$ cat src/rtl/fifo_check_pkg.sv
// Shared types for the duplicate-filtering FIFO writer: FSM state encoding and default counter width.
// No logic here; latency and backpressure are properties of fifo_check_writer.
// Imported by the top and by the statistics counters.
package fifo_check_pkg;

  typedef enum logic [1:0] {
    IDLE  = 2'd0,
    REQ   = 2'd1,
    WAIT  = 2'd2,
    WRITE = 2'd3
  } state_t;

  localparam int CNT_WIDTH_DEF = 16;

endpackage

$ cat src/rtl/sat_counter.sv
// Statistics counter that sticks at all-ones instead of wrapping.
// Latency: count visible the cycle after inc.
// Backpressure: none; inc is sampled every cycle.
module sat_counter #(
  parameter int WIDTH = fifo_check_pkg::CNT_WIDTH_DEF
) (
  input  logic             clk,
  input  logic             rst,
  input  logic             inc,
  output logic [WIDTH-1:0] cnt
);

  always_ff @(posedge clk) begin
    if (rst) begin
      cnt <= '0;
    end else if (inc && (cnt != '1)) begin
      cnt <= cnt + WIDTH'(1);
    end
  end

endmodule

$ cat src/rtl/fifo_check_writer.sv
// Writes each accepted word into the checking FIFO unless the FIFO already holds it.
// Latency: accept->wren 1 cycle when FIFO empty, else 3 cycles + check response + full stalls.
// Backpressure: in_ready low whenever a word is held; fifo_full stalls the write in WRITE.
module fifo_check_writer
  import fifo_check_pkg::*;
#(
  parameter int DATA_WIDTH    = 32,
  parameter int CHECK_TIMEOUT = 64,
  parameter int CNT_WIDTH     = CNT_WIDTH_DEF
) (
  input  logic                  clk,
  input  logic                  rst,
  input  logic                  in_valid,
  input  logic [DATA_WIDTH-1:0] in_data,
  output logic                  in_ready,
  input  logic                  fifo_full,
  input  logic                  fifo_empty,
  output logic                  wren,
  output logic [DATA_WIDTH-1:0] wdat,
  output logic                  check_req,
  output logic [DATA_WIDTH-1:0] check_dat,
  input  logic                  check_res,
  input  logic                  check_vld,
  output logic                  busy,
  output logic [CNT_WIDTH-1:0]  wr_cnt,
  output logic [CNT_WIDTH-1:0]  dup_cnt,
  output logic [CNT_WIDTH-1:0]  tmo_cnt
);

  localparam int            TW       = $clog2(CHECK_TIMEOUT) + 1;
  localparam logic [TW-1:0] TMO_LAST = TW'(CHECK_TIMEOUT - 1);

  state_t                state;
  state_t                state_nxt;
  logic [DATA_WIDTH-1:0] hold_reg;
  logic [TW-1:0]         timer;
  logic                  accept;
  logic                  rsp_dup;
  logic                  rsp_new;
  logic                  tmo_hit;
  logic                  wr_fire;

  // Outputs are gated with rst so they read zero even before the synchronous reset lands.
  assign in_ready  = (state == IDLE) && !rst;
  assign accept    = in_valid && in_ready;
  assign rsp_dup   = (state == WAIT) && check_vld && check_res;
  assign rsp_new   = (state == WAIT) && check_vld && !check_res;
  assign tmo_hit   = (state == WAIT) && !check_vld && (timer == TMO_LAST);
  assign wr_fire   = (state == WRITE) && !fifo_full && !rst;
  assign wren      = wr_fire;
  assign wdat      = wr_fire ? hold_reg : '0;
  assign check_req = (state == REQ) && !rst;
  assign check_dat = (((state == REQ) || (state == WAIT)) && !rst) ? hold_reg : '0;
  assign busy      = (state != IDLE) && !rst;

  always_comb begin
    state_nxt = state;
    case (state)
      IDLE:    if (accept) state_nxt = fifo_empty ? WRITE : REQ;
      REQ:     state_nxt = WAIT;
      // A response on the last timer cycle wins over the timeout.
      WAIT: begin
        if (rsp_dup) begin
          state_nxt = IDLE;
        end else if (rsp_new || tmo_hit) begin
          state_nxt = WRITE;
        end
      end
      WRITE:   if (wr_fire) state_nxt = IDLE;
      default: state_nxt = IDLE;
    endcase
  end

  always_ff @(posedge clk) begin
    if (rst) begin
      state    <= IDLE;
      hold_reg <= '0;
      timer    <= '0;
    end else begin
      state <= state_nxt;
      if (accept) begin
        hold_reg <= in_data;
      end
      if (state == REQ) begin
        timer <= '0;
      end else if (state == WAIT) begin
        timer <= timer + TW'(1);
      end
    end
  end

  sat_counter #(.WIDTH(CNT_WIDTH)) u_wr_cnt (
    .clk (clk),
    .rst (rst),
    .inc (wr_fire),
    .cnt (wr_cnt)
  );

  sat_counter #(.WIDTH(CNT_WIDTH)) u_dup_cnt (
    .clk (clk),
    .rst (rst),
    .inc (rsp_dup),
    .cnt (dup_cnt)
  );

  sat_counter #(.WIDTH(CNT_WIDTH)) u_tmo_cnt (
    .clk (clk),
    .rst (rst),
    .inc (tmo_hit),
    .cnt (tmo_cnt)
  );

endmodule

$ cat config.mk
export PLATFORM = asap7
export DESIGN_NAME = fifo_check_writer
export DESIGN_NICKNAME = d
export VERILOG_FILES = /design/src/rtl/fifo_check_pkg.sv /design/src/rtl/sat_counter.sv /design/src/rtl/fifo_check_writer.sv
export SDC_FILE = /design/constraint.sdc
export NUM_CORES = 1
export LEC_CHECK = 0
export BUFFER_PORTS_ARGS = -buffer_cell BUFx2_ASAP7_75t_R
export CORE_ASPECT_RATIO = 0.7
export CORE_MARGIN = 3
export CORE_UTILIZATION = 49
export CORNER = BC
export DETAILED_ROUTE_END_ITERATION = 7
export GPL_TIMING_DRIVEN = 1
export PLACE_DENSITY = 0.79
export REMOVE_ABC_BUFFERS = 1
export SLEW_MARGIN = 20
export SYNTH_ARGS = -nofsm -noshare
export SYNTH_HDL_FRONTEND = slang
export SYNTH_HIERARCHICAL = 1
export SYNTH_MINIMUM_KEEP_SIZE = 0
export SYNTH_SLANG_ARGS = --single-unit
$ cat constraint.sdc
# times in ps, capacitances in fF
create_clock -name clk -period 265 [get_ports clk]
set_input_delay 53 -clock clk [delete_from_list [all_inputs] [get_ports clk]]
set_output_delay 53 -clock clk [all_outputs]
set_load 0.5 [all_outputs]
$ cat asap7_excerpts/config.mk
# From asap7/config.mk (excerpt)
# A value set with ?= is a default, which the design's own settings replace.
export DONT_USE_CELLS          = *x1p*_ASAP7* *xp*_ASAP7*
export DONT_USE_CELLS          += SDF* ICG*
export IO_PLACER_H             ?= M4
export IO_PLACER_V             ?= M5
export MIN_ROUTING_LAYER       ?= M2
export MIN_CLK_ROUTING_LAYER   ?= M4
export MAX_ROUTING_LAYER       ?= M7
$ cat asap7_excerpts/tech.lef
# From asap7/lef/asap7_tech_1x_201209.lef (excerpt)
LAYER M1
  TYPE ROUTING ;
  DIRECTION VERTICAL ;
  PITCH 0.036 ;
  WIDTH 0.018 ;
END M1
LAYER M2
  TYPE ROUTING ;
  DIRECTION HORIZONTAL ;
  WIDTH 0.018 ;
  PITCH 0.045 0.036 ;
END M2
LAYER M3
  TYPE ROUTING ;
  DIRECTION VERTICAL ;
  PITCH 0.036 ;
  WIDTH 0.018 ;
END M3
LAYER M4
  TYPE ROUTING ;
  DIRECTION HORIZONTAL ;
  PITCH 0.048 ;
  WIDTH 0.024 ;
END M4
LAYER M5
  TYPE ROUTING ;
  DIRECTION VERTICAL ;
  PITCH 0.048 ;
  WIDTH 0.024 ;
END M5
LAYER M6
  TYPE ROUTING ;
  DIRECTION HORIZONTAL ;
  PITCH 0.064 ;
  WIDTH 0.032 ;
END M6
LAYER M7
  TYPE ROUTING ;
  DIRECTION VERTICAL ;
  PITCH 0.064 ;
  WIDTH 0.032 ;
  TYPE ROUTING ;
  DIRECTION VERTICAL ;
END M7
# From asap7/lef/asap7sc7p5t_28_R_1x_220121a.lef (excerpt)
SITE asap7sc7p5t
  CLASS CORE ;
  SIZE 0.054 BY 0.270 ;
END asap7sc7p5t
$ cat asap7_excerpts/setRC.tcl
# From asap7/setRC.tcl (excerpt)
# Resistance in kohm and capacitance in fF, per um of wire. Final timing uses extracted values instead.
set_layer_rc -layer M2 -resistance 4.62311E-02 -capacitance 1.84542E-01
set_layer_rc -layer M3 -resistance 3.63251E-02 -capacitance 1.53955E-01
set_layer_rc -layer M4 -resistance 2.03083E-02 -capacitance 1.89434E-01
set_layer_rc -layer M5 -resistance 1.93005E-02 -capacitance 1.71593E-01
set_layer_rc -layer M6 -resistance 1.18619E-02 -capacitance 1.76146E-01
set_layer_rc -layer M7 -resistance 1.25311E-02 -capacitance 1.47030E-01
set_wire_rc -signal -resistance 3.23151E-02 -capacitance 1.73323E-01
set_wire_rc -clock -resistance 5.13971E-02 -capacitance 1.44549E-01
$ cat asap7_excerpts/cells.lib
/* An excerpt, not the whole library; the values are those that the flow read. Cells: for some kinds
   of gate, the type with the most total area after synthesis of run 1. Some cells of the worst
   setup path after layout of run 1 are included. Some of that path's arcs have their delay table,
   with only the index points near the path's slews and loads. Further tables are examples, with
   their first few index points only. All files have the units and conditions of the first.
   Everything else is left out. */
/* asap7/lib/NLDM/asap7sc7p5t_INVBUF_RVT_FF_nldm_220122.lib.gz */
library (asap7sc7p5t_INVBUF_RVT_FF_nldm_211120) {
  delay_model : table_lookup;
  capacitive_load_unit (1,ff);
  leakage_power_unit : "1pW";
  time_unit : "1ps";
  voltage_unit : "1V";
  nom_temperature : 0;
  nom_voltage : 0.77;
  operating_conditions (PVT_0P77V_0C) {
    process : 1;
    temperature : 0;
    voltage : 0.77;
  }
  lu_table_template (delay_template_7x7_x1) {
    variable_1 : input_net_transition;
    variable_2 : total_output_net_capacitance;
  }
  cell (BUFx10_ASAP7_75t_R) {
    area : 0.20412;
    pin (Y) {
      direction : output;
      function : "A";
      max_capacitance : 368.64;
      timing () {
        related_pin : "A";
        timing_sense : positive_unate;
        timing_type : combinational;
        cell_fall (delay_template_7x7_x1) {
          index_1 ("5, 10, 20");
          index_2 ("23.04, 46.08");
          values ( \
            "21.5712, 27.7819", \
            "23.202, 29.4263", \
            "26.5795, 32.8028" \
          );
        }
      }
    }
    pin (A) {
      direction : input;
      capacitance : 1.3354;
    }
  }
  cell (BUFx2_ASAP7_75t_R) {
    area : 0.0729;
    pin (Y) {
      direction : output;
      function : "A";
      max_capacitance : 92.16;
      timing () {
        related_pin : "A";
        timing_sense : positive_unate;
        timing_type : combinational;
        cell_rise (delay_template_7x7_x1) {
          index_1 ("10, 20");
          index_2 ("1.44, 2.88, 5.76");
          values ( \
            "14.375, 16.6819, 20.7855", \
            "17.1077, 19.4002, 23.4934" \
          );
        }
      }
    }
    pin (A) {
      direction : input;
      capacitance : 0.577042;
    }
  }
}
/* asap7/lib/NLDM/asap7sc7p5t_SIMPLE_RVT_FF_nldm_211120.lib.gz */
library (asap7sc7p5t_SIMPLE_RVT_FF_nldm_250407) {
  lu_table_template (delay_template_7x7) {
    variable_1 : input_net_transition;
    variable_2 : total_output_net_capacitance;
  }
  power_lut_template (power_template_7x7) {
    variable_1 : input_transition_time;
    variable_2 : total_output_net_capacitance;
  }
  cell (NOR2x1_ASAP7_75t_R) {
    area : 0.08748;
    cell_leakage_power : 45.8729;
    leakage_power () {
      value : 45.8729;
    }
    pin (Y) {
      direction : output;
      function : "(!A * !B)";
      max_capacitance : 46.08;
      timing () {
        related_pin : "B";
        timing_sense : negative_unate;
        timing_type : combinational;
        cell_rise (delay_template_7x7) {
          index_1 ("40, 80");
          index_2 ("0.72, 1.44");
          values ( \
            "11.4874, 15.1058", \
            "14.5919, 19.3293" \
          );
        }
      }
      internal_power () {
        related_pin : "B";
        rise_power (power_template_7x7) {
          index_1 ("5, 10");
          index_2 ("0.72, 1.44");
          values ( \
            "0.582777, 0.596245", \
            "0.567803, 0.578972" \
          );
        }
      }
    }
    pin (A) {
      direction : input;
      capacitance : 1.08944;
    }
    pin (B) {
      direction : input;
      capacitance : 1.10419;
    }
  }
  cell (OR4x1_ASAP7_75t_R) {
    area : 0.10206;
    pin (Y) {
      direction : output;
      function : "(A) + (B) + (C) + (D)";
      max_capacitance : 46.08;
      timing () {
        related_pin : "D";
        timing_sense : positive_unate;
        timing_type : combinational;
        cell_fall (delay_template_7x7) {
          index_1 ("20, 40");
          index_2 ("0.72, 1.44, 2.88");
          values ( \
            "27.7786, 30.6621, 35.3639", \
            "30.1552, 33.0999, 37.8695" \
          );
        }
      }
    }
    pin (A) {
      direction : input;
      capacitance : 0.65693;
    }
    pin (B) {
      direction : input;
      capacitance : 0.613645;
    }
    pin (C) {
      direction : input;
      capacitance : 0.612334;
    }
    pin (D) {
      direction : input;
      capacitance : 0.630443;
    }
  }
  cell (XNOR2x1_ASAP7_75t_R) {
    area : 0.17496;
    cell_leakage_power : 147.466;
    leakage_power () {
      value : 147.466;
    }
    pin (Y) {
      direction : output;
      function : "(A * B) + (!A * !B)";
      max_capacitance : 46.08;
    }
    pin (A) {
      direction : input;
      capacitance : 1.68122;
    }
    pin (B) {
      direction : input;
      capacitance : 1.69924;
    }
  }
}
/* asap7/lib/NLDM/asap7sc7p5t_SEQ_RVT_FF_nldm_220123.lib */
library (asap7sc7p5t_SEQ_RVT_FF_nldm_220123) {
  lu_table_template (delay_template_7x7) {
    variable_1 : input_net_transition;
    variable_2 : total_output_net_capacitance;
  }
  power_lut_template (passive_power_template_7x1) {
    variable_1 : input_transition_time;
  }
  cell (DFFHQNx1_ASAP7_75t_R) {
    area : 0.2916;
    leakage_power () {
      value : 150.698;
    }
    pin (QN) {
      direction : output;
      function : "IQN";
      max_capacitance : 46.08;
    }
    pin (CLK) {
      direction : input;
      capacitance : 0.52201;
      internal_power () {
        when : "(!D * !QN)";
        fall_power (passive_power_template_7x1) {
          index_1 ("5, 10");
          values ( \
            "0.729938, 0.724046" \
          );
        }
      }
    }
    pin (D) {
      direction : input;
      capacitance : 0.62135;
    }
    ff (IQN,IQNN) {
      clocked_on : "CLK";
      next_state : "!D";
    }
  }
  cell (DFFHQNx2_ASAP7_75t_R) {
    area : 0.30618;
    pin (QN) {
      direction : output;
      function : "IQN";
      max_capacitance : 92.16;
      timing () {
        related_pin : "CLK";
        timing_sense : non_unate;
        timing_type : rising_edge;
        cell_fall (delay_template_7x7) {
          index_1 ("10, 20");
          index_2 ("5.76, 11.52");
          values ( \
            "52.0612, 61.8517", \
            "54.794, 64.5851" \
          );
        }
      }
    }
    pin (CLK) {
      direction : input;
      capacitance : 0.521959;
    }
    pin (D) {
      direction : input;
      capacitance : 0.621553;
    }
    ff (IQN,IQNN) {
      clocked_on : "CLK";
      next_state : "!D";
    }
  }
}
[Word-level counts from Yosys, hierarchy flattened]
Cells that the tools add are included.
Word-level totals
  bits in latches: 0
  register bits: 89
  memories: 0
  output and inout bits: 116
  ROM bits: 0
  logic and storage cells: 53
  memory bits (writable): 0
  input bits: 39
Cells by class
  reduce and logical (&&, ||, !) cells: 25
  equality and inequality tests: 10
  order comparisons: 0
  add/sub/neg operators: 4
  shift operators: 0
  div/mod/pow operators: 0
  bitwise gates (word level): 0
  multiplexer cells: 8
  multipliers: 0
Operators with widths (number)
  $mux W32: 2
  $add A16 B1 Y16 const B: 3
  $ne A16 B16 Y1 const B: 3
  $logic_and A1 B1 Y1: 15
  $mux W2: 5
  $pmux W2 S4: 1
  $add A7 B1 Y7 const B: 1
  $eq A7 B6 Y1 const B: 1
  $eq A2 B2 Y1 const B: 2
  $logic_not A1 Y1: 4
  $ne A3 B1 Y1 const B: 1
  $reduce_and A3 Y1: 1
  $eq A2 B1 Y1 const B: 1
  $logic_not A2 Y1: 1
  $logic_or A1 B1 Y1: 2
  $ne A2 B1 Y1 const B: 1
  $ne A2 B2 Y1 const B: 1
  $reduce_bool A2 Y1: 1
  $reduce_or A2 Y1: 1

[Logic depth before layout (Yosys ltp)]
Gate-level depths: netlist of run 1.
  word-level depth: 7
  depth in mapped cells: 10
  gate-level depth less buffers: 8

[Modules after synthesis]
Netlist of run 1, hierarchy kept.
Modules (own cells, without submodules)
  sat_counter: area an instance 12.787 um2, cells an instance 95, instances 3, seq. area each 4.666 um2
  fifo_check_writer: area an instance 32.528 um2, cells an instance 242, instances 1, seq. area each 11.956 um2

[Worst setup path before layout of run 1]
Ideal clock, no wire load.
  path kind: input port to flip-flop
  start point: input port rst
  end point: register u_wr_cnt.cnt[14]
  buffers on the path: 4
  stages on the path: 10
  setup time: 15.0 ps
  data required time: 250.0 ps
  setup slack: -22.4 ps
  arrival: 272.4 ps
  path through: BUFx3 > OR4x1 > BUFx2 > BUFx3 > INVx1 > BUFx2 > AND5x1 > AND5x1 > XNOR2x2 > NOR2x1
Between the ends
  cells in the longest elaborated chain, start to end: 3
RTL lines
  from (decl): RTL line fifo_check_writer.sv:12  | input logic rst,
  $logic_not A1 Y1: RTL line fifo_check_writer.sv:49  | assign wr_fire = (state == WRITE) && !fifo_full && !rst;
  $logic_and A1 B1 Y1: RTL line fifo_check_writer.sv:49
  named net wren: RTL line fifo_check_writer.sv:18  | output logic wren,
  $logic_and A1 B1 Y1: RTL line sat_counter.sv:16  | end else if (inc && (cnt != '1)) begin
  to (signal assigned): RTL line sat_counter.sv:17  | cnt <= cnt + WIDTH'(1);
  to (decl): RTL line sat_counter.sv:10  | output logic [WIDTH-1:0] cnt
The timed path passes the listed nets, and every way through them passes these cells.
A chain may end at the register's enable or synchronous reset.

[Worst setup path after layout of run 1]
  start point: register state[0]
  end point: output port wdat[5]
Between the ends
  cells in the longest elaborated chain, start to end: 4
RTL lines
  from (decl): RTL line fifo_check_writer.sv:33  | state_t state;
  from (signal assigned): RTL line fifo_check_writer.sv:80  | state <= state_nxt;
  $eq A2 B2 Y1: RTL line fifo_check_writer.sv:49
  $logic_and A1 B1 Y1 (2 in series): RTL line fifo_check_writer.sv:49
  $mux W32: RTL line fifo_check_writer.sv:51  | assign wdat = wr_fire ? hold_reg : '0;
  to (decl): RTL line fifo_check_writer.sv:19  | output logic [DATA_WIDTH-1:0] wdat,
No other way between the ends.

[Cells and area after synthesis of run 1, for the excerpt's cell types]
Cells by type
  DFFHQNx1: number 89, area 25.952 um2
  NOR2x1: number 116, area 10.148 um2
  XNOR2x1: number 27, area 4.724 um2
  BUFx2: number 10, area 0.729 um2
  OR4x1: number 3, area 0.306 um2
  other types (30): number 282, area 29.029 um2
  total: number 527, area 70.888 um2

[Cell delays on the worst setup path of the routed design of run 1]
With extracted wires. A load is pins plus wire; the timer also models wire resistance, so a delay can differ from the table's value at that load.
Launch
  path kind: flip-flop to output port
  clock arrival at the launching flip-flop: 47.2 ps
Arc by arc
  DFFHQNx2: arc CLK -> QN, transitions rise -> fall, input wire delay 0.0 ps, slew at the input 18.5 ps, output load 7.06 fF, arc delay 56.3 ps
  OR4x1: arc D -> Y, transitions fall -> fall, input wire delay 0.2 ps, slew at the input 32.9 ps, output load 2.28 fF, arc delay 34.9 ps
  BUFx10: arc A -> Y, transitions fall -> fall, input wire delay 0.2 ps, slew at the input 18.6 ps, output load 38.65 fF, arc delay 24.1 ps
  NOR2x1: arc B -> Y, transitions fall -> rise, input wire delay 17.6 ps, slew at the input 60.2 ps, output load 0.81 fF, arc delay 13.6 ps
  BUFx2: arc A -> Y, transitions rise -> rise, input wire delay 0.1 ps, slew at the input 17.8 ps, output load 1.37 fF, arc delay 16.3 ps
End of the path
  arrival: 210.5 ps
  data required time: 212.0 ps
  setup slack: 1.5 ps

==> metrics.csv, run 1 <==
metric;value;unit
synthTopCellsByArea;DFFHQNx1 (37%), NOR2x1 (14%), XNOR2x1 (6.7%);
fin_skew;2.34;ps
grt_pass1_wl;2630;µm
synthArstFlopShare;0;%
ios;155;
run_status;completed;
vias;5043;
tns;0;ps
synth-seq-cells;89;
critPathRequiredTime;212;ps
first_pass_iters;4;
critPathLaunchType;register;
relSlewSlack;66.0;%
syn_area_per_cell;0.135;µm²
final_layout_size_suffix_gt1_share;44.0;%
worst_slack;1.45;ps
hold_ws;17.5;ps
critical_path_class;reg2out;
hold_path.class;in2reg;
syn_area;70.9;µm²
numClockSinks;89;
grt_overflow;0;
drtIter0Drc;146;
p_leak;53.9;nW
gp_congestion;0.561;
synth_common_cells;NOR2x1 (116), DFFHQNx1 (89), INVx1 (55);
dieArea;327;µm²
multiInputGateArea;38.4;µm²
critPathArrivalTime;211;ps
drt-m2-wl;572;µm
ys.warnings.count;35;
power;0.00115;W
hold_viol_final;0;
wire_per_inst;2.31;µm
ff_latch_area;26.0;µm²
synth-main-ff-cell;DFFHQNx1;
detailedPlace.worstSlack;17.4;ps
placed_cell_area;81.6;µm²
num_rows;36;
synthDistinctLibCells;35;
design_area;84.7;µm²
n_antenna_cell;0;
synth.most_common_cell;NOR2x1;
start_util;51.0;%
max_freq;3790;MHz
ant_nets;0;
ir_drop;4.04;mV
yosys.area.top_type;DFFHQNx1;
core;139;µm²
worstSetupEndpointType;output pin;
cts_inserted_buffers;9;
die_h;16.1;µm
critPathMaxFanout;31;
die_w;20.4;µm
drt_drc_violations_left;0;
area_growth;19.5;%
place.port_buffers;154;
wl;1750;µm
wl_m4;345;µm
fillerInstances;742;
rsz0062_at_grt;true;
fin_nets;721;
final_max_slew_viol_count;0;
maxCapViolations;0;
synthCells;527;
largest_reg_flops;32;
viasPerCell;6.64;
cts_tree;built;
grt_use_total;6.34;%
finalSetupViolations;0;
ys_seq_area_share;36.6;%
clk_latency;48;ps
dp_hpwl;1430;µm
clkTransAtPathRegs;19;ps
fin_crit_sh;99.5;%
clock_path_buffers;2;
final.min_clock_period;264;ps
htreeDepth;3;
cellPowerDensity;13500;nW/µm²
dr_wl_m3;736;µm
grt_max_degree;55;
first_global_vias;4851;
postCtsHoldBufs;0;
root_buffer;BUFx4;
worst_pin_slew;109;ps
synth_top_cell_area_share;36.6;%
worst max-delay path: stages, from the launching register on:
cell	delay, ps
DFFHQNx2	56
OR4x1	35
BUFx10	24
NOR2x1	14
BUFx2	16
what timing repair did:
| item | in CTS | in global routing |
|---|---|---|
| resized for setup | 2 | 5 |
| pin swaps | 0 | 2 |
| setup buffers | 2 | 8 |
| endpoints found under the setup margin | 63 | 55 |
| endpoints found under the hold margin | 0 | 0 |
cell families (layout without fill, tap and decap cells):
group	Yosys count	after routing	synth area share (%)
DFF	89	89	36.6
xor gates and xnor gates	41	41	9.83
buffers and inverters	90	250	9.30
and+or+nand+nor	223	223	31.2
AOI/OAI and AO/OA	84	84	13.1
layout make-up:
class                           count  area share, %
Inverter                           57           3.01
Tap cell                           72           2.48
Multi-Input combinational cell    348           45.3
Sequential cell                    89           30.6
Timing Repair Buffer              177           16.2
Clock buffer                       16           2.36
placed cells by master (no fill, tap or decap), drive strengths merged, types with 11 or more instances in the layout:
master  Yosys  final
OR4        12     12
BUF        33    193
XNOR2      40     40
OR3        11     11
OA21       35     35
NOR2      126    126
AND4       22     22
INV        57     57
AND3       24     24
OAI21      35     35
DFFHQN     89     89
per-layer routing:
metal  share of wire [%]  track usage (%)
M5                   5.5             2.23
M6                     0                0
M3                    42             11.1
M4                    20             6.65
M7                     0                0
M2                    33             11.6
path summary, 6_finish.rpt:
path,start,endpoint,slack [ps],cells past startpoint
setup / recovery,state[0],wdat[5],1,4
hold / removal,in_data[5],hold_reg[5],18,2
setup reg to reg,timer[3],u_tmo_cnt/cnt[14],12,8
hold reg to reg,timer[1],timer[1],44,2
per-stage QoR:
stage	util [%]	cells
3_5_place_dp	58.7	733
2_1_floorplan	-	494
3_3_place_gp	58.7	733
4_1_cts	60.3	751
5_1_grt	60.9	759
6_report	60.9	759
power by group:
part           leakage (nW)  switching, W  internal, W  total [W]
combinational          37.7     0.0000927     0.000101   0.000193
clock                  1.63      0.000167     0.000185   0.000352
sequential             14.6     0.0000479     0.000555   0.000603
(Power assumes the default switching activity.)
==> inputs of run 2 (changes only) <==
--- a/config.mk
+++ b/config.mk
@@ -6,13 +6,15 @@
 export NUM_CORES = 1
 export LEC_CHECK = 0
 export BUFFER_PORTS_ARGS = -buffer_cell BUFx2_ASAP7_75t_R
+export CELL_PAD_IN_SITES_DETAIL_PLACEMENT = 1
+export CELL_PAD_IN_SITES_GLOBAL_PLACEMENT = 1
 export CORE_ASPECT_RATIO = 0.7
 export CORE_MARGIN = 3
-export CORE_UTILIZATION = 49
+export CORE_UTILIZATION = 38
 export CORNER = BC
 export DETAILED_ROUTE_END_ITERATION = 7
 export GPL_TIMING_DRIVEN = 1
-export PLACE_DENSITY = 0.79
+export PLACE_DENSITY_LB_ADDON = 0.1
 export REMOVE_ABC_BUFFERS = 1
 export SLEW_MARGIN = 20
 export SYNTH_ARGS = -nofsm -noshare
==> metrics.csv, run 2 (same netlist as run 1, synthesis figures left out) <==
metric;value;unit
multiInputGateArea;39.0;µm²
start_util;39.4;%
p_leak;56.8;nW
worst_pin_slew;117;ps
rsz0062_at_grt;true;
grt_max_degree;60;
worst_slack;-0.363;ps
run_status;complete, but fails checks;
first_pass_iters;4;
critPathRequiredTime;212;ps
dieArea;389;µm²
grt_overflow;0;
area_growth;23.0;%
worstSetupEndpointType;output pin;
final.min_clock_period;265;ps
cts_tree;built;
core;180;µm²
mostFrequentLayoutCells;BUFx2 (122), NOR2x1 (106), DFFHQNx1 (88);
fin_crit_sh;100;%
timing.rr.start;timer[3];
numClockSinks;89;
drt-m2-wl;835;µm
ir_drop;4.43;mV
layout.cells.most_common;BUFx2;
wl_m4;244;µm
n_antenna_cell;0;
cellPowerDensity;14500;nW/µm²
vias;5099;
die_h;17.4;µm
clk_latency;50;ps
detailedPlace.worstSlack;14.9;ps
fin_nets;723;
htreeDepth;3;
min_path_cells;2;
grt_pass1_wl;2910;µm
clkTransAtPathRegs;21;ps
r2r-end;u_tmo_cnt/cnt[14];
r2r_setup_slack;12;ps
gp_congestion;0.510;
min_to;hold_reg[16];
largest_reg_flops;32;
first_global_vias;4899;
die_w;22.3;µm
critPathArrivalTime;212;ps
reg2regPathDepth;8;
placed_cell_area;82.0;µm²
finalSetupViolations;5;
critical_path_class;reg2out;
post-route-util;48.5;%
dr_wl_m3;808;µm
hold_path.class;in2reg;
ff_latch_area;26.0;µm²
hold_viol_final;0;
relSlewSlack;63.3;%
viasPerCell;6.61;
critPathMaxFanout;6;
cts_inserted_buffers;9;
violations;setup timing;
ios;155;
min_from;in_data[16];
ant_nets;0;
fin_skew;3.25;ps
wl;2030;µm
critPathLaunchType;register;
maxCapViolations;0;
design_area;87.2;µm²
place.port_buffers;154;
wire_per_inst;2.63;µm
root_buffer;BUFx4;
clock_path_buffers;2;
grt_use_total;6.00;%
drtIter0Drc;114;
final_layout_size_suffix_gt1_share;45.7;%
hold_ws;16.0;ps
max_freq;3770;MHz
postCtsHoldBufs;0;
fillerInstances;1224;
dp_hpwl;1630;µm
drt_drc_violations_left;0;
num_rows;41;
final_max_slew_viol_count;0;
==> run 2: cell types whose count changed in the layout (fill, tap and decap cells not counted), sizes merged <==
| cell | change |
|---|---|
| INV | +2 |
==> run 2: metrics by stage <==
step / power (W) / std cells / setup TNS (ps)
after floorplan: 0.000745 / 494 / -1754
after global placement: 0.000801 / 746 / 0
after detailed placement: 0.000804 / 746 / 0
after CTS: 0.00124 / 765 / -22.4
after global routing: 0.00130 / 771 / -294
final: 0.00126 / 771 / -0.990
==> run 2: where the power goes <==
group	leakage (nW)	internal [W]	switching, W	total [W]
Combinational	39.9	0.000112	0.000103	0.000215
Sequential	14.6	0.000554	0.0000501	0.000604
Clock	2.39	0.000255	0.000190	0.000445
==> run 2: repair_timing <==
| item | 4_1_cts | 5_1_grt |
|---|---|---|
| resized for setup | 10 | 55 |
| gates cloned | 1 | 3 |
| setup endpoints to repair | 55 | 55 |
| pin swaps | 1 | 2 |
| setup buffers | 2 | 4 |
==> run 2: final cells by class <==
| type | count | share of cell area, % |
|---|---|---|
| tap | 82 | 2.74 |
| timing repair buffer | 179 | 16.8 |
| multi-input combinational | 348 | 44.7 |
| clock inverter | 2 | 0.234 |
| sequential | 89 | 29.8 |
| inverter | 57 | 2.93 |
| clock buffer | 14 | 2.83 |
==> run 2: critical path, stage by stage (launching register included) <==
cell and delay [ps]:
DFFHQNx2 54, BUFx6f 18, NAND2x2 10, AO21x2 30
BUFx6f 22, NOR2x1 8, BUFx3 15
==> run 2: metal layers <==
metal	global-route usage, %	part of all wire [%]	vias to the layer above
M4	4.23	12	95
M6	0	0	0
M7	0	0	-
M5	2.63	6.8	0
M2	13.0	41	2766
M3	9.85	40	244
M1	-	-	1994
==> run 2: how the worst max path moves through the flow <==
stage,startpoint,to,slack [ps]
floorplan,state[1],u_wr_cnt/cnt[14],-97
global placement,timer[3],u_tmo_cnt/cnt[14],17
detailed placement,timer[3],u_tmo_cnt/cnt[14],15
CTS,state[1],check_dat[9],-2
global route,state[0],check_dat[14],-11
finish,state[0],check_dat[8],-0.4
==> inputs of run 3 (changes only) <==
--- a/config.mk
+++ b/config.mk
@@ -5,6 +5,7 @@
 export SDC_FILE = /design/constraint.sdc
 export NUM_CORES = 1
 export LEC_CHECK = 0
+export ABC_AREA = 1
 export BUFFER_PORTS_ARGS = -buffer_cell BUFx2_ASAP7_75t_R
 export CELL_PAD_IN_SITES_DETAIL_PLACEMENT = 1
 export CELL_PAD_IN_SITES_GLOBAL_PLACEMENT = 1
==> metrics.csv, run 3 <==
metric;value;unit
final.min_clock_period;259;ps
drtIter0Drc;79;
place.port_buffers;154;
critPathMaxFanout;8;
slowest_delay;47;ps
maxCapViolations;0;
path_delay_family;buffers and inverters;
run_status;completed;
worstSetupEndpointType;output pin;
clk_latency;50;ps
cts_inserted_buffers;9;
p_leak;59.8;nW
finalSetupViolations;0;
wl;2220;µm
seqPwrFrac;47.6;%
dieArea;428;µm²
slowest_stage;DFFHQNx1;
timing.rr.start;state[0];
dr_wl_m3;909;µm
mostFrequentLayoutCells;BUFx2 (140), NOR2x1 (123), DFFHQNx1 (89);
clkPwrFrac;33.3;%
ir_drop;3.84;mV
timing.critical_path.from;state[1];
critPathLaunchType;register;
swShare;28.9;%
drt_drc_violations_left;0;
placed_cell_area;93.9;µm²
final_max_slew_viol_count;0;
ios;155;
fin_nets;884;
rsz0062_at_grt;true;
synth-seq-cells;89;
cts_tree;built;
worst_pin_slew;119;ps
hold_ws;14.9;ps
hold_path.class;in2reg;
fin_crit_sh;97.8;%
synthDistinctLibCells;25;
path_buf_inv;3;
relSlewSlack;62.8;%
vias;5947;
design_area;99.3;µm²
final_layout_size_suffix_gt1_share;34.9;%
first_pass_iters;4;
synthTopCellsByArea;DFFHQNx1 (32%), NOR2x1 (14%), AOI21x1 (11%);
area_growth;22.2;%
ys.warnings.count;35;
path_cells;BUFx3, NAND2x2, AND2x4, NAND2x2, BUFx6f, NOR2x1, BUFx3;
wire_per_inst;2.36;µm
syn_area_per_cell;0.121;µm²
min_from;in_data[18];
ant_nets;0;
cellPowerDensity;12200;nW/µm²
p_sw;0.000350;W
core;207;µm²
p_int;0.000862;W
grt_pass1_wl;3330;µm
clock_path_buffers;2;
synth.most_common_cell;NOR2x1;
largest_reg_flops;32;
combPwrFrac;19.1;%
layout.cells.most_common;BUFx2;
gp_congestion;0.555;
hold_viol_final;0;
numClockSinks;89;
critPathRequiredTime;212;ps
ys_seq_area_share;31.9;%
start_util;39.2;%
dp_hpwl;1810;µm
synth-main-ff-cell;DFFHQNx1;
grt_use_total;6.18;%
grt_max_degree;33;
drt-m2-wl;820;µm
synth_common_cells;NOR2x1 (132), DFFHQNx1 (89), NAND2x1 (85);
die_w;23.5;µm
clkTransAtPathRegs;22;ps
yosys.area.top_type;DFFHQNx1;
n_antenna_cell;0;
grt_overflow;0;
wl_m4;305;µm
power;0.00121;W
viasPerCell;6.34;
num_rows;44;
critical_path_class;reg2out;
htreeDepth;3;
fin_skew;4.59;ps
first_global_vias;5997;
critPathArrivalTime;206;ps
synth_top_cell_area_share;31.9;%
die_h;18.2;µm
max_freq;3860;MHz
syn_area;81.3;µm²
root_buffer;BUFx4;
synthCells;670;
synthArstFlopShare;0;%
run 3: cell count changes after synthesis, sizes merged, moves of 26 or more:
cell   change
NAND2     +88
AOI21     +69
XNOR2     -40
OA21      -34
NOR2      +30
AND2      +26
INV       +26
run 3: final cells by class:
type | count | area, µm²
fillers | 1480 | 108
flip-flops and latches | 89 | 26.0
clock inverters | 2 | 0.146
repair buffers | 187 | 15.2
multi-input cells | 475 | 49.5
well taps | 88 | 2.57
clock buffers | 14 | 2.17
inverters | 83 | 3.82
run 3: timing repair:
action	CTS	global route
hold buffers	0	0
setup buffers	7	7
gates resized for setup	12	33
endpoints found under the setup margin	56	56
cloned	3	1
pin swaps	1	3
run 3: power groups by stage:
stage / combinational (W) / clock, W / sequential, W
after global placement: 0.000187 / 0 / 0.000597
after global routing: 0.000243 / 0.000428 / 0.000579
after CTS: 0.000217 / 0.000412 / 0.000575
after floorplan: 0.000134 / 0 / 0.000594
after detailed placement: 0.000190 / 0 / 0.000597
final: 0.000231 / 0.000404 / 0.000577
run 3: layer usage:
metal / share of wire [%] / up-vias / track usage [%]
M1: - / 2447 / -
M2: 37 / 3156 / 12.1
M3: 41 / 227 / 10.7
M4: 14 / 117 / 5.13
M5: 8.1 / 0 / 2.76
M6: 0 / 0 / 0
M7: 0 / - / 0
run 3: final timing paths:
path | cells after the start | to | slack [ps]
worst max-delay path | 7 | check_dat[30] | 6
worst min-delay path | 3 | hold_reg[18] | 15
worst max register to register | 10 | u_tmo_cnt/cnt[10] | 22
worst min register to register | 1 | timer[3] | 37
run 3: cells by family after synthesis:
logic type	after synthesis	synth area share [%]
xor+xnor	9	1.78
compound gates	159	22.1
buf+inv	106	7.95
flops	89	31.9
simple gates	307	36.2
run 3: stage by stage:
step           cells  setup slack [ps]  utilization [%]  TNS [ps]
6_report         938              5.80             47.9         0
5_1_grt          938             -4.30             47.9     -54.9
4_1_cts          930             0.206             47.1         0
3_5_place_dp     904              32.4             45.3         0
3_3_place_gp     904              35.0             45.3         0
2_1_floorplan    647             -51.5                -     -2108
run 3: worst min-delay path, stage by stage:
cell and delay (ps):
BUFx2 11, OAI21x1 8, AOI21x1 6
